`src/rtl/cpu_sequencer_if.sv`:
```
// rtl/cpu_sequencer_if.sv - control/status bundle between the sequencer and its datapath/memory
interface cpu_sequencer_if;
  logic        start;
  logic [3:0]  opcode;
  logic        mem_ready;
  logic        zero;
  logic        f;
  logic        d;
  logic        e;
  logic        m;
  logic        w;
  logic        mem_req;
  logic        mem_we;
  logic        ir_load;
  logic        pc_inc;
  logic        pc_load;
  logic        reg_we;
  logic        busy;
  logic        halted;
  logic        illegal_op;
  logic [15:0] instr_count;

  modport master (
    input  start, opcode, mem_ready, zero,
    output f, d, e, m, w, mem_req, mem_we, ir_load, pc_inc, pc_load, reg_we,
    output busy, halted, illegal_op, instr_count
  );

  modport slave (
    output start, opcode, mem_ready, zero,
    input  f, d, e, m, w, mem_req, mem_we, ir_load, pc_inc, pc_load, reg_we,
    input  busy, halted, illegal_op, instr_count
  );
endinterface

```
`src/rtl/cpu_sequencer.sv`:
```
// rtl/cpu_sequencer.sv - multi-cycle instruction sequencer (fetch/decode/exec/mem/wb)
module cpu_sequencer (
  input  logic              clk,
  input  logic              rst,
  cpu_sequencer_if.master   bus
);
  typedef enum logic [2:0] {
    S_IDLE, S_FETCH, S_DECODE, S_EXEC, S_MEM, S_WB, S_HALT
  } state_t;

  localparam logic [3:0] OP_ALU   = 4'd1;
  localparam logic [3:0] OP_LOAD  = 4'd2;
  localparam logic [3:0] OP_STORE = 4'd3;
  localparam logic [3:0] OP_JMP   = 4'd4;
  localparam logic [3:0] OP_BZ    = 4'd5;
  localparam logic [3:0] OP_HALT  = 4'd15;

  state_t      state_q, state_d;
  logic [3:0]  op_q, op_d;
  logic [15:0] instr_count_q, instr_count_d;
  logic        f_q, f_d, d_q, d_d, e_q, e_d, m_q, m_d, w_q, w_d;
  logic        mem_req_q, mem_req_d, mem_we_q, mem_we_d, reg_we_q, reg_we_d;
  logic        busy_q, busy_d, halted_q, halted_d, illegal_op_q, illegal_op_d;

  always_comb begin
    state_d       = state_q;
    op_d          = op_q;
    instr_count_d = instr_count_q;
    unique case (state_q)
      S_IDLE, S_HALT: if (bus.start) state_d = S_FETCH;
      S_FETCH: begin
        if (bus.mem_ready) begin
          instr_count_d = instr_count_q + 16'd1;
          state_d       = S_DECODE;
        end
      end
      S_DECODE: begin
        op_d    = bus.opcode;
        state_d = (bus.opcode == OP_HALT) ? S_HALT : S_EXEC;
      end
      S_EXEC: begin
        if (op_q == OP_ALU)                              state_d = S_WB;
        else if (op_q == OP_LOAD || op_q == OP_STORE)    state_d = S_MEM;
        else                                             state_d = S_FETCH;
      end
      S_MEM: if (bus.mem_ready) state_d = (op_q == OP_STORE) ? S_FETCH : S_WB;
      S_WB:    state_d = S_FETCH;
      default: state_d = S_IDLE;
    endcase

    // State-owned outputs are precomputed from the next state so they leave the flops aligned with it.
    f_d          = (state_d == S_FETCH);
    d_d          = (state_d == S_DECODE);
    e_d          = (state_d == S_EXEC);
    m_d          = (state_d == S_MEM);
    w_d          = (state_d == S_WB);
    mem_req_d    = f_d || m_d;
    mem_we_d     = m_d && (op_d == OP_STORE);
    reg_we_d     = w_d;
    busy_d       = f_d || d_d || e_d || m_d || w_d;
    halted_d     = (state_d == S_HALT);
    illegal_op_d = e_d && (op_d inside {[4'd6:4'd14]});
  end

  always_ff @(posedge clk) begin
    if (rst) begin
      state_q       <= S_IDLE;
      op_q          <= 4'd0;
      instr_count_q <= 16'd0;
      f_q           <= 1'b0;
      d_q           <= 1'b0;
      e_q           <= 1'b0;
      m_q           <= 1'b0;
      w_q           <= 1'b0;
      mem_req_q     <= 1'b0;
      mem_we_q      <= 1'b0;
      reg_we_q      <= 1'b0;
      busy_q        <= 1'b0;
      halted_q      <= 1'b0;
      illegal_op_q  <= 1'b0;
    end else begin
      state_q       <= state_d;
      op_q          <= op_d;
      instr_count_q <= instr_count_d;
      f_q           <= f_d;
      d_q           <= d_d;
      e_q           <= e_d;
      m_q           <= m_d;
      w_q           <= w_d;
      mem_req_q     <= mem_req_d;
      mem_we_q      <= mem_we_d;
      reg_we_q      <= reg_we_d;
      busy_q        <= busy_d;
      halted_q      <= halted_d;
      illegal_op_q  <= illegal_op_d;
    end
  end

  // These follow live inputs so the datapath acts in the same cycle memory or the flag answers.
  assign bus.ir_load = (state_q == S_FETCH) && bus.mem_ready;
  assign bus.pc_inc  = (state_q == S_FETCH) && bus.mem_ready;
  assign bus.pc_load = (state_q == S_EXEC) &&
                       ((op_q == OP_JMP) || ((op_q == OP_BZ) && bus.zero));

  assign bus.f           = f_q;
  assign bus.d           = d_q;
  assign bus.e           = e_q;
  assign bus.m           = m_q;
  assign bus.w           = w_q;
  assign bus.mem_req     = mem_req_q;
  assign bus.mem_we      = mem_we_q;
  assign bus.reg_we      = reg_we_q;
  assign bus.busy        = busy_q;
  assign bus.halted      = halted_q;
  assign bus.illegal_op  = illegal_op_q;
  assign bus.instr_count = instr_count_q;
endmodule

```
`src/flat_wrapper.sv`:
```
// flat-port wrapper written by rule: the top's interface ports become plain ports
module cpu_sequencer_flat 
  (clk, rst, bus_start, bus_opcode, bus_mem_ready, bus_zero, bus_f, bus_d, bus_e, bus_m, bus_w, bus_mem_req, bus_mem_we, bus_ir_load, bus_pc_inc, bus_pc_load, bus_reg_we, bus_busy, bus_halted, bus_illegal_op, bus_instr_count);
  cpu_sequencer_if bus_i ();
  input  logic clk;
  input  logic rst;
  input wire logic [$bits(bus_i.start)-1:0] bus_start;
  input wire logic [$bits(bus_i.opcode)-1:0] bus_opcode;
  input wire logic [$bits(bus_i.mem_ready)-1:0] bus_mem_ready;
  input wire logic [$bits(bus_i.zero)-1:0] bus_zero;
  output wire logic [$bits(bus_i.f)-1:0] bus_f;
  output wire logic [$bits(bus_i.d)-1:0] bus_d;
  output wire logic [$bits(bus_i.e)-1:0] bus_e;
  output wire logic [$bits(bus_i.m)-1:0] bus_m;
  output wire logic [$bits(bus_i.w)-1:0] bus_w;
  output wire logic [$bits(bus_i.mem_req)-1:0] bus_mem_req;
  output wire logic [$bits(bus_i.mem_we)-1:0] bus_mem_we;
  output wire logic [$bits(bus_i.ir_load)-1:0] bus_ir_load;
  output wire logic [$bits(bus_i.pc_inc)-1:0] bus_pc_inc;
  output wire logic [$bits(bus_i.pc_load)-1:0] bus_pc_load;
  output wire logic [$bits(bus_i.reg_we)-1:0] bus_reg_we;
  output wire logic [$bits(bus_i.busy)-1:0] bus_busy;
  output wire logic [$bits(bus_i.halted)-1:0] bus_halted;
  output wire logic [$bits(bus_i.illegal_op)-1:0] bus_illegal_op;
  output wire logic [$bits(bus_i.instr_count)-1:0] bus_instr_count;
  assign bus_i.start = bus_start;
  assign bus_i.opcode = bus_opcode;
  assign bus_i.mem_ready = bus_mem_ready;
  assign bus_i.zero = bus_zero;
  assign bus_f = bus_i.f;
  assign bus_d = bus_i.d;
  assign bus_e = bus_i.e;
  assign bus_m = bus_i.m;
  assign bus_w = bus_i.w;
  assign bus_mem_req = bus_i.mem_req;
  assign bus_mem_we = bus_i.mem_we;
  assign bus_ir_load = bus_i.ir_load;
  assign bus_pc_inc = bus_i.pc_inc;
  assign bus_pc_load = bus_i.pc_load;
  assign bus_reg_we = bus_i.reg_we;
  assign bus_busy = bus_i.busy;
  assign bus_halted = bus_i.halted;
  assign bus_illegal_op = bus_i.illegal_op;
  assign bus_instr_count = bus_i.instr_count;
  cpu_sequencer u_core (.clk(clk), .rst(rst), .bus(bus_i));
endmodule
```
`config.mk`:
```
export PLATFORM = ihp-sg13g2
export DESIGN_NAME = cpu_sequencer_flat
export DESIGN_NICKNAME = d
export VERILOG_FILES = /design/src/rtl/cpu_sequencer_if.sv /design/src/rtl/cpu_sequencer.sv /design/src/flat_wrapper.sv
export SDC_FILE = /design/constraint.sdc
export NUM_CORES = 1
export LEC_CHECK = 0
export ABC_CLOCK_PERIOD_IN_PS = 2600
export BUFFER_PORTS_ARGS = -buffer_cell sg13g2_buf_2
export CAP_MARGIN = 10
export CORE_ASPECT_RATIO = 1.4
export CORE_MARGIN = 20
export CORE_UTILIZATION = 45
export DETAILED_ROUTE_END_ITERATION = 7
export GPL_TIMING_DRIVEN = 0
export PLACE_DENSITY = 0.69
export SLEW_MARGIN = 15
export SYNTH_ARGS = -nofsm -noshare
export SYNTH_HDL_FRONTEND = slang
export SYNTH_SLANG_ARGS = --single-unit
```
`constraint.sdc`:
```
create_clock -name clk -period 2.6 [get_ports clk]
set_input_delay 0.65 -clock clk [delete_from_list [all_inputs] [get_ports clk]]
set_output_delay 0.65 -clock clk [all_outputs]
set_load 0.02 [all_outputs]
```
==> results of run 1 <==
worst max-delay path, stage by stage:
cell and delay [ns]:
sg13g2_buf_2 0.07, sg13g2_nand2b_1 0.15, sg13g2_nor2_2 0.09, sg13g2_buf_1 0.18, sg13g2_buf_1 0.11, sg13g2_buf_2 0.09
state kept, by name, indices dropped and copies added, names as in the netlist:
signal / cells
u_core.bus.illegal_op: 1
u_core.bus.busy: 1
u_core.bus.m: 1
u_core.op_q: 4
u_core.bus.f: 1
u_core.bus.mem_req: 1
u_core.bus.d: 1
u_core.state_q: 3
u_core.bus.halted: 1
u_core.bus.w: 1
u_core.bus.mem_we: 1
u_core.bus.e: 1
u_core.bus.instr_count: 16
layer usage:
metal	track usage	share of wire	vias up
Metal5	0	0	-
Metal3	0.06959	0.39	15
Metal4	0	0.012	0
Metal2	0.1555	0.59	519
Metal1	-	-	723
cells in the mapped netlist, drive strengths merged:
library cell / number / area [sq um]
mux2: 3 / 59.88
nor3: 7 / 78.02
nand2: 15 / 108.9
inv: 4 / 21.77
nor2: 28 / 214.1
and4: 1 / 14.52
xnor2: 5 / 72.58
dfrbpq: 33 / 1617
a221oi: 1 / 14.52
nor2b: 6 / 54.43
a21oi: 6 / 54.43
a21o: 2 / 25.40
o21ai: 2 / 18.14
and2: 1 / 9.072
or3: 1 / 12.70
tiehi: 1 / 7.258
nand4: 9 / 97.98
nand2b: 8 / 83.46
nand3b: 1 / 12.70
xor2: 12 / 174.2
nand3: 8 / 72.58
buf: 6 / 59.88
nor4: 4 / 54.43
cells by family (layout without fill, tap and decap cells):
group,Yosys count,after routing
and+or+nand+nor,89,89
DFF,33,33
xor gates and xnor gates,17,17
AOI/OAI and AO/OA,11,11
buffers and inverters,10,69
muxes,3,3
other,1,33
through the flow:
| step | hold WS [ns] | util | worst slack, ns | instance area [sq um] |
|---|---|---|---|---|
| 6_report | 0.3380 | 0.6055 | 0.6045 | 3718 |
| 5_1_grt | 0.3635 | 0.6055 | 0.5562 | 3718 |
| 4_1_cts | 0.3426 | 0.6055 | 0.6027 | 3718 |
| 3_5_place_dp | 0.3312 | 0.5780 | 0.6103 | 3549 |
| 3_3_place_gp | 0.3223 | 0.5709 | 0.6591 | 3505 |
| 2_1_floorplan | 0.3053 | - | 0.8082 | 3170 |
final cells by class:
cell class	instances	area, sq um	area share
timing repair buffer	43	379.2	0.1020
inverter	4	21.77	0.005857
clock inverter	7	38.10	0.01025
buffer	6	59.88	0.01611
multi-input combinational	120	1232	0.3314
sequential	33	1617	0.4348
tie	33	239.5	0.06442
clock buffer	9	130.6	0.03514
worst max path at each step:
stage | startpoint | depth (start not counted) | to | slack, ns
after global placement | bus_mem_ready | 5 | bus_pc_inc | 0.66
after detailed placement | bus_mem_ready | 6 | bus_pc_inc | 0.61
after CTS | bus_mem_ready | 6 | bus_pc_inc | 0.60
after floorplan | bus_mem_ready | 3 | bus_pc_inc | 0.81
after global routing | bus_mem_ready | 6 | bus_pc_inc | 0.56
final | bus_mem_ready | 6 | bus_pc_inc | 0.60
report_power, final:
group,total (mW),internal (mW),switching (mW)
clock,0.259,0.135,0.124
sequential,0.713,0.706,0.00714
combinational,0.0758,0.0296,0.0462
total,1.05,0.870,0.178
==> results.md, run 1 <==
| Group | Metric | This run |
| --- | --- | --- |
| floorplanning | FP Rows | 24 |
| sta | RSZ-0062 raised after global routing | false |
| worst setup path | Element type at the critical path start | primary input |
| sta | Number of max-fanout violations in the final report | 0 |
| layout | Number of fill cells | 350 |
| worst setup path | Required @ worst endpoint | 1.95 ns |
| grt | Grt total ovfl | 0 |
| worst setup path | Reg2Reg Setup Slack | 1.17 ns |
| sta | Worst slew margin relative to its limit | 0.8077 |
| worst setup path | Start of the worst register-to-register path | u_core.state_q[2] |
| power and ir drop | Total power per unit cell area | 281.9 mW/mm^2 |
| sta | Count of final hold-check violations | 0 |
| worst setup path | Depth of the worst register-to-register path | 7 |
| floorplanning | Tapcells inserted | 0 |
| synth | Mux contribution to synthesized area | 0.02038 |
| clocking | Clock Pin Slew Worst Setup and Hold Paths | 0.04 ns |
| clocking | Clock tree from TritonCTS | built |
| route | Number of remaining DRC errors | 0 |
| synth | Mapped cell area | 0.002938 sq mm |
| clocking | Number of H-tree levels | 3 |
| synth | Number of distinct standard cells referenced by the synthesized netlist | 28 |
| clocking | Setup repair bufs after CTS | 0 |
| floorplanning | Die outline area | 0.01468 sq mm |
| status | Result of the run | complete, no violations |
| clocking | Number of buffers created by CTS | 9 |
| clocking | Clock latency on the worst-skew pair | 0.22 ns |
| sta | Part of the cycle the worst path needs | 0.7675 |
| synth | XOR/XNOR share of the synthesized area | 0.08400 |
| run | Max-capacitance violation count | 0 |
| min path | WHS Endpoint | u_core.op_q[2] |
| clocking | Hold buffer count at CTS | 0 |
| clocking | Sink Count | 33 |
| route | Sum of routed wire length over all layers | 5002 um |
| sta | Worst clock skew | 0.004843 ns |
| power and ir drop | Worst-case vdd ir drop | 0.002774 V |
| sta | Actual slew at the worst max-slew pin | 0.4821 ns |
| layout | Highest-count cells in the layout ignoring fill and taps | 37 x sg13g2_buf_2, 33 x sg13g2_dfrbpq_1, 33 x sg13g2_tiehi |
| layout | Non-Filler Instances | 255 |
| floorplanning | Vert. Die Dim | 135.6 um |
| layout | Number of nets in the finished design | 259 |
| floorplanning | I/O pin count | 39 |
| layout | Count of inserted antenna diode cells | 0 |
| grt | Wire length of the first global-routing pass | 8208 um |
| worst setup path | Data arrival at the endpoint of the critical path | 1.35 ns |
| worst setup path | CP Capture Type | primary output |
| power and ir drop | Leakage | 163.6 nW |
| placement | Port bufs | 37 |
| synth | Combinational family with the most area after synthesis | simple AND/OR/NAND/NOR gates |
| route | Number of vias in the routed layout | 1257 |
| worst setup path | Classification of the worst setup path | in2out |
| synth | Count of synthesis-stage warnings from yosys | 1 |
| min path | Path category of the worst min-delay check | reg2reg |
| sta | Max-slew violation count | 0 |
| synth | Register bit count reported by yosys | 33 |
| sta | Final total negative setup slack | 0 ns |
| placement | Number of placed cells counting well taps | 239 |
| min path | Hold path depth | 2 |
| grt | Maximum number of pins on one net before global-route repair | 9 |
| synth | Cell count after synthesis | 164 |
| layout | Area growth from synthesis to layout | 26.56% |
| floorplanning | Initial cell density of the core | 0.4784 |
| clocking | Master cell of the clock root buffer | sg13g2_buf_4 |
| grt | Total GRT Usage | 0.05278 |
| grt | Antenna violations before repair | 0 |
| route | Total length of routed Metal4 wires | 62 um |
| layout | Most frequent standard cell in the layout excluding fill and tap cells | sg13g2_buf_2 |
| min path | Worst Min Path Start | u_core.op_q[2] |
| route | Metal3 wirelength from detailed routing | 1971 um |
| route | Routed length per placed instance | 19.62 um |
| placement | Gp weighted congestion | 0.5337 |
| worst setup path | Largest fanout of any net on the critical path | 8 |
| route | DR iter-0 viols | 35 |
| power and ir drop | Power consumption | 1.048 mW |
| clocking | Maximum root-to-sink buffer count | 2 |
| placement | DP Wirelength | 3938 um |
| floorplanning | Std-Cell Core Area | 0.006140 sq mm |
| grt | Via count of the first global-routing pass | 1310 |
| synth | Synthesized-area fraction occupied by and/or/nand/nor cells | 0.2767 |
| floorplanning | Chip Width | 108.3 um |
| synth | Mean post-synth cell area | 17.91 sq um |
| sta | Final setup violating endpoints | 0 |
| clocking | Post_cts resized | 0 |
| layout | Fraction of layout instances using a drive strength above 1 | 0.2275 |
| sta | Minimum period implied by the final worst setup slack | 1.996 ns |
| synth | Compound-Gate Fraction of Synth Area | 0.03830 |
| route | Number of detailed-routing iterations run before antenna repair | 4 |
| worst setup path | FF-to-FF End | u_core.bus.busy |
| route | Remaining antenna violation count | 0 |
| synth | Sequential element share of the synthesized area | 0.5503 |
| sta | Max Fclk | 501.1 MHz |
| route | Metal2 layer wirelength in the final routing | 2967 um |
| route | Average via count per standard cell | 4.929 |
No activity file was read; power rests on OpenSTA's default activity.
==> run 2, diff against run 1 <==
--- a/config.mk
+++ b/config.mk
@@ -5,7 +5,7 @@
 export SDC_FILE = /design/constraint.sdc
 export NUM_CORES = 1
 export LEC_CHECK = 0
-export ABC_CLOCK_PERIOD_IN_PS = 2600
+export ABC_CLOCK_PERIOD_IN_PS = 1600
 export BUFFER_PORTS_ARGS = -buffer_cell sg13g2_buf_2
 export CAP_MARGIN = 10
 export CORE_ASPECT_RATIO = 1.4
@@ -13,7 +13,7 @@
 export CORE_UTILIZATION = 45
 export DETAILED_ROUTE_END_ITERATION = 7
 export GPL_TIMING_DRIVEN = 0
-export PLACE_DENSITY = 0.69
+export PLACE_DENSITY = 0.72
 export SLEW_MARGIN = 15
 export SYNTH_ARGS = -nofsm -noshare
 export SYNTH_HDL_FRONTEND = slang
==> constraint.sdc (replaced) <==
create_clock -name clk -period 1.6 [get_ports clk]
set_input_delay 0.4 -clock clk [delete_from_list [all_inputs] [get_ports clk]]
set_output_delay 0.4 -clock clk [all_outputs]
set_load 0.02 [all_outputs]
==> run 2 against run 1 <==
  * Cell area is 0.59% higher
  * Sequential power up 63%
  * Clock power up 61%
  * Register-to-register slack worse by 0.99 ns
  * Sequential share of layout area fell by 0.25 points
  * Combinational power up 70%
  * Highest routed layer unchanged
  * Final cell count rose by 0.39%
  * Critical path depth unchanged
  * Worst hold slack worse by 0.0053 ns
  * Global-route usage up 0.071 points
  * First-iteration DRC count grew 49%
  * Power rose by 63%
==> results.md, run 2 (synthesized netlist as in run 1, its figures left out) <==
| Group | Metric | This run | Delta |
| --- | --- | --- | --- |
| clocking | Hold buffer count at CTS | 0 | unchanged |
| route | DR iter-0 viols | 52 | was 35 |
| power and ir drop | Share of power burned in the clock network | 0.245 | was 0.247 |
| clocking | Clock tree from TritonCTS | built | unchanged |
| layout | Fraction of layout instances using a drive strength above 1 | 0.2383 | was 0.2275 |
| power and ir drop | Share of power burned in combinational logic | 0.076 | was 0.072 |
| clocking | Number of buffers created by CTS | 9 | unchanged |
| power and ir drop | Cell Int Power | 1.417 mW | was 870.2 uW |
| power and ir drop | Portion of total power attributed to sequential cells | 0.679 | was 0.680 |
| run | Max-capacitance violation count | 0 | unchanged |
| placement | Port bufs | 37 | unchanged |
| route | Number of remaining DRC errors | 0 | unchanged |
| sta | Final total negative setup slack | 0 ns | unchanged |
| route | Routed length per placed instance | 20.64 um | was 19.62 um |
| layout | Flip-flop count of the largest register after layout | 16 | unchanged |
| layout | Number of nets in the finished design | 260 | was 259 |
| status | Result of the run | complete, no violations | unchanged |
| worst setup path | Classification of the worst setup path | reg2out | was in2out |
| placement | Gp weighted congestion | 0.5133 | was 0.5337 |
| layout | Most frequent standard cell in the layout excluding fill and tap cells | sg13g2_buf_2 | unchanged |
| grt | Grt total ovfl | 0 | unchanged |
| worst setup path | CP peak stage delay | 0.19 ns | was 0.18 ns |
| sta | Worst slew margin relative to its limit | 0.7931 | was 0.8077 |
| power and ir drop | Net switching share of the total power | 0.1698 | was 0.1696 |
| floorplanning | Chip Width | 108.3 um | unchanged |
| layout | Count of inserted antenna diode cells | 0 | unchanged |
| floorplanning | Vert. Die Dim | 135.6 um | unchanged |
| power and ir drop | Worst-case vdd ir drop | 0.002718 V | was 0.002774 V |
| route | Remaining antenna violation count | 0 | unchanged |
| power and ir drop | Power spent charging and discharging nets | 289.8 uW | was 177.8 uW |
| sta | Number of max-fanout violations in the final report | 0 | unchanged |
| clocking | Master cell of the clock root buffer | sg13g2_buf_4 | unchanged |
| sta | Final setup violating endpoints | 0 | unchanged |
| floorplanning | Initial cell density of the core | 0.4784 | unchanged |
| power and ir drop | Leakage | 162.6 nW | was 163.6 nW |
| worst setup path | Critical Path, Cell by Cell | buf_1 -> nand2b_2 -> nor2_2 -> buf_4 -> buf_1 -> buf_2 | was buf_2 -> nand2b_1 -> nor2_2 -> buf_1 -> buf_1 -> buf_2 |
| grt | Antenna violations before repair | 0 | unchanged |
| worst setup path | CP Capture Type | primary output | unchanged |
| floorplanning | Tapcells inserted | 0 | unchanged |
| min path | Path category of the worst min-delay check | reg2reg | unchanged |
| clocking | Clock Pin Slew Worst Setup and Hold Paths | 0.04 ns | about the same |
| sta | Max-slew violation count | 0 | unchanged |
| worst setup path | Highest-delay cell along the critical path | sg13g2_dfrbpq_1 | was sg13g2_buf_1 |
| placement | Area after detailed placement | 0.003549 sq mm | unchanged |
| power and ir drop | Power consumption | 1.707 mW | was 1.048 mW |
| sta | Worst clock skew | 0.005256 ns | was 0.004843 ns |
| floorplanning | FP Rows | 24 | unchanged |
| placement | DP Wirelength | 4133 um | was 3938 um |
| worst setup path | Required @ worst endpoint | 1.20 ns | was 1.95 ns |
| sta | Minimum period implied by the final worst setup slack | 1.537 ns |  |
| worst setup path | Data arrival at the endpoint of the critical path | 1.14 ns | was 1.35 ns |
| grt | Maximum number of pins on one net before global-route repair | 9 | unchanged |
| layout | Final core occ | 0.6090 | was 0.6055 |
| layout | Area growth from synthesis to layout | 27.30% | was 26.56% |
| sta | Max Fclk | 650.7 MHz |  |
| layout | Post-route cell area | 0.003739 sq mm | was 0.003718 sq mm |
| power and ir drop | Total power per unit cell area | 456.5 mW/mm^2 | was 281.9 mW/mm^2 |
| layout | Highest-count cells in the layout ignoring fill and taps | 38 x sg13g2_buf_2, 33 x sg13g2_dfrbpq_1, 33 x sg13g2_tiehi | was 37 x sg13g2_buf_2, 33 x sg13g2_dfrbpq_1, 33 x sg13g2_tiehi |
| clocking | Sink Count | 33 | unchanged |
| sta | Part of the cycle the worst path needs | 0.9605 |  |
| floorplanning | I/O pin count | 39 | unchanged |
| grt | Total GRT Usage | 0.05349 | was 0.05278 |
| grt | Via count of the first global-routing pass | 1290 | was 1310 |
| worst setup path | Cell seen most often among critical-path stages | sg13g2_buf_1 |  |
| route | Number of vias in the routed layout | 1264 | was 1257 |
| sta | Worst-case setup margin in the final layout | 0.06319 ns | was 0.6045 ns |
| route | Sum of routed wire length over all layers | 5283 um | was 5002 um |
| route | Number of detailed-routing iterations run before antenna repair | 4 | unchanged |
| clocking | Maximum root-to-sink buffer count | 2 | unchanged |
| placement | Worst slack, placed | 0.08591 ns | was 0.6103 ns |
| sta | Count of final hold-check violations | 0 | unchanged |
| clocking | Clock latency on the worst-skew pair | 0.22 ns | about the same |
| floorplanning | Die outline area | 0.01468 sq mm | unchanged |
| sta | Actual slew at the worst max-slew pin | 0.5189 ns | was 0.4821 ns |
| worst setup path | Element type at the critical path start | register | was primary input |
| clocking | Number of H-tree levels | 3 | unchanged |
| route | Average via count per standard cell | 4.938 | was 4.929 |
| worst setup path | Largest fanout of any net on the critical path | 8 | unchanged |
| grt | Wire length of the first global-routing pass | 8287 um | was 8208 um |
| floorplanning | Std-Cell Core Area | 0.006140 sq mm | unchanged |
| layout | Number of fill cells | 349 | was 350 |
[run 2: changes by cell type in the layout (fill, tap and decap cells not counted), sizes merged]
cell	delta
buf	+1
[run 2: power groups by stage]
stage / Sequential, mW / Clock [mW] / Combinational [mW]
after global placement: 1.17 / 0 / 0.115
final: 1.16 / 0.418 / 0.129
after global routing: 1.16 / 0.460 / 0.143
after detailed placement: 1.17 / 0 / 0.123
after CTS: 1.16 / 0.431 / 0.127
after floorplan: 1.18 / 0 / 0.0706
[run 2: what timing repair did]
item / CTS / global route
gates resized for setup: 1 / 3
setup endpoints to repair: 2 / 2
setup buffers: 1 / 0
[run 2: worst max-delay path: cells and delay by family (launching register included)]
kind                   cells  cell delay [ns]
DFF                        1             0.19
buffers and inverters      4             0.44
and+or+nand+nor            2             0.29
[run 2: final timing paths]
path	cells past startpoint	to	start	slack (ns)
setup / recovery	6	bus_pc_inc	u_core.state_q[1]	0.06
hold / removal	2	u_core.bus.instr_count[15]	u_core.bus.instr_count[15]	0.33
setup reg to reg	7	u_core.bus.busy	u_core.state_q[2]	0.18
hold reg to reg	2	u_core.bus.instr_count[15]	u_core.bus.instr_count[15]	0.33
[run 2: stage by stage]
step	hold WS, ns	std cells
final	0.3326	256
after global routing	0.3524	256
after CTS	0.3419	256
after detailed placement	0.3310	239
after global placement	0.3207	233
after floorplan	0.3053	196
[run 2: area by class of cell]
class	count	area (sq um)	share of cell area
Timing Repair Buffer	44	395.5	0.1058
Multi-Input combinational cell	120	1237	0.3309
Inverter	4	21.77	0.005822
Clock inverter	7	38.10	0.01019
Buffer	6	59.88	0.01601
Tie cell	33	239.5	0.06405
Clock buffer	9	130.6	0.03493
Sequential cell	33	1617	0.4323
[run 2: routing by layer]
| layer | track usage | up-vias | wire [um] |
|---|---|---|---|
| Metal5 | 0 | - | 0 |
| Metal4 | 0 | 0 | 60 |
| Metal2 | 0.1558 | 525 | 3229 |
| Metal1 | - | 725 | - |
| Metal3 | 0.07175 | 14 | 1993 |
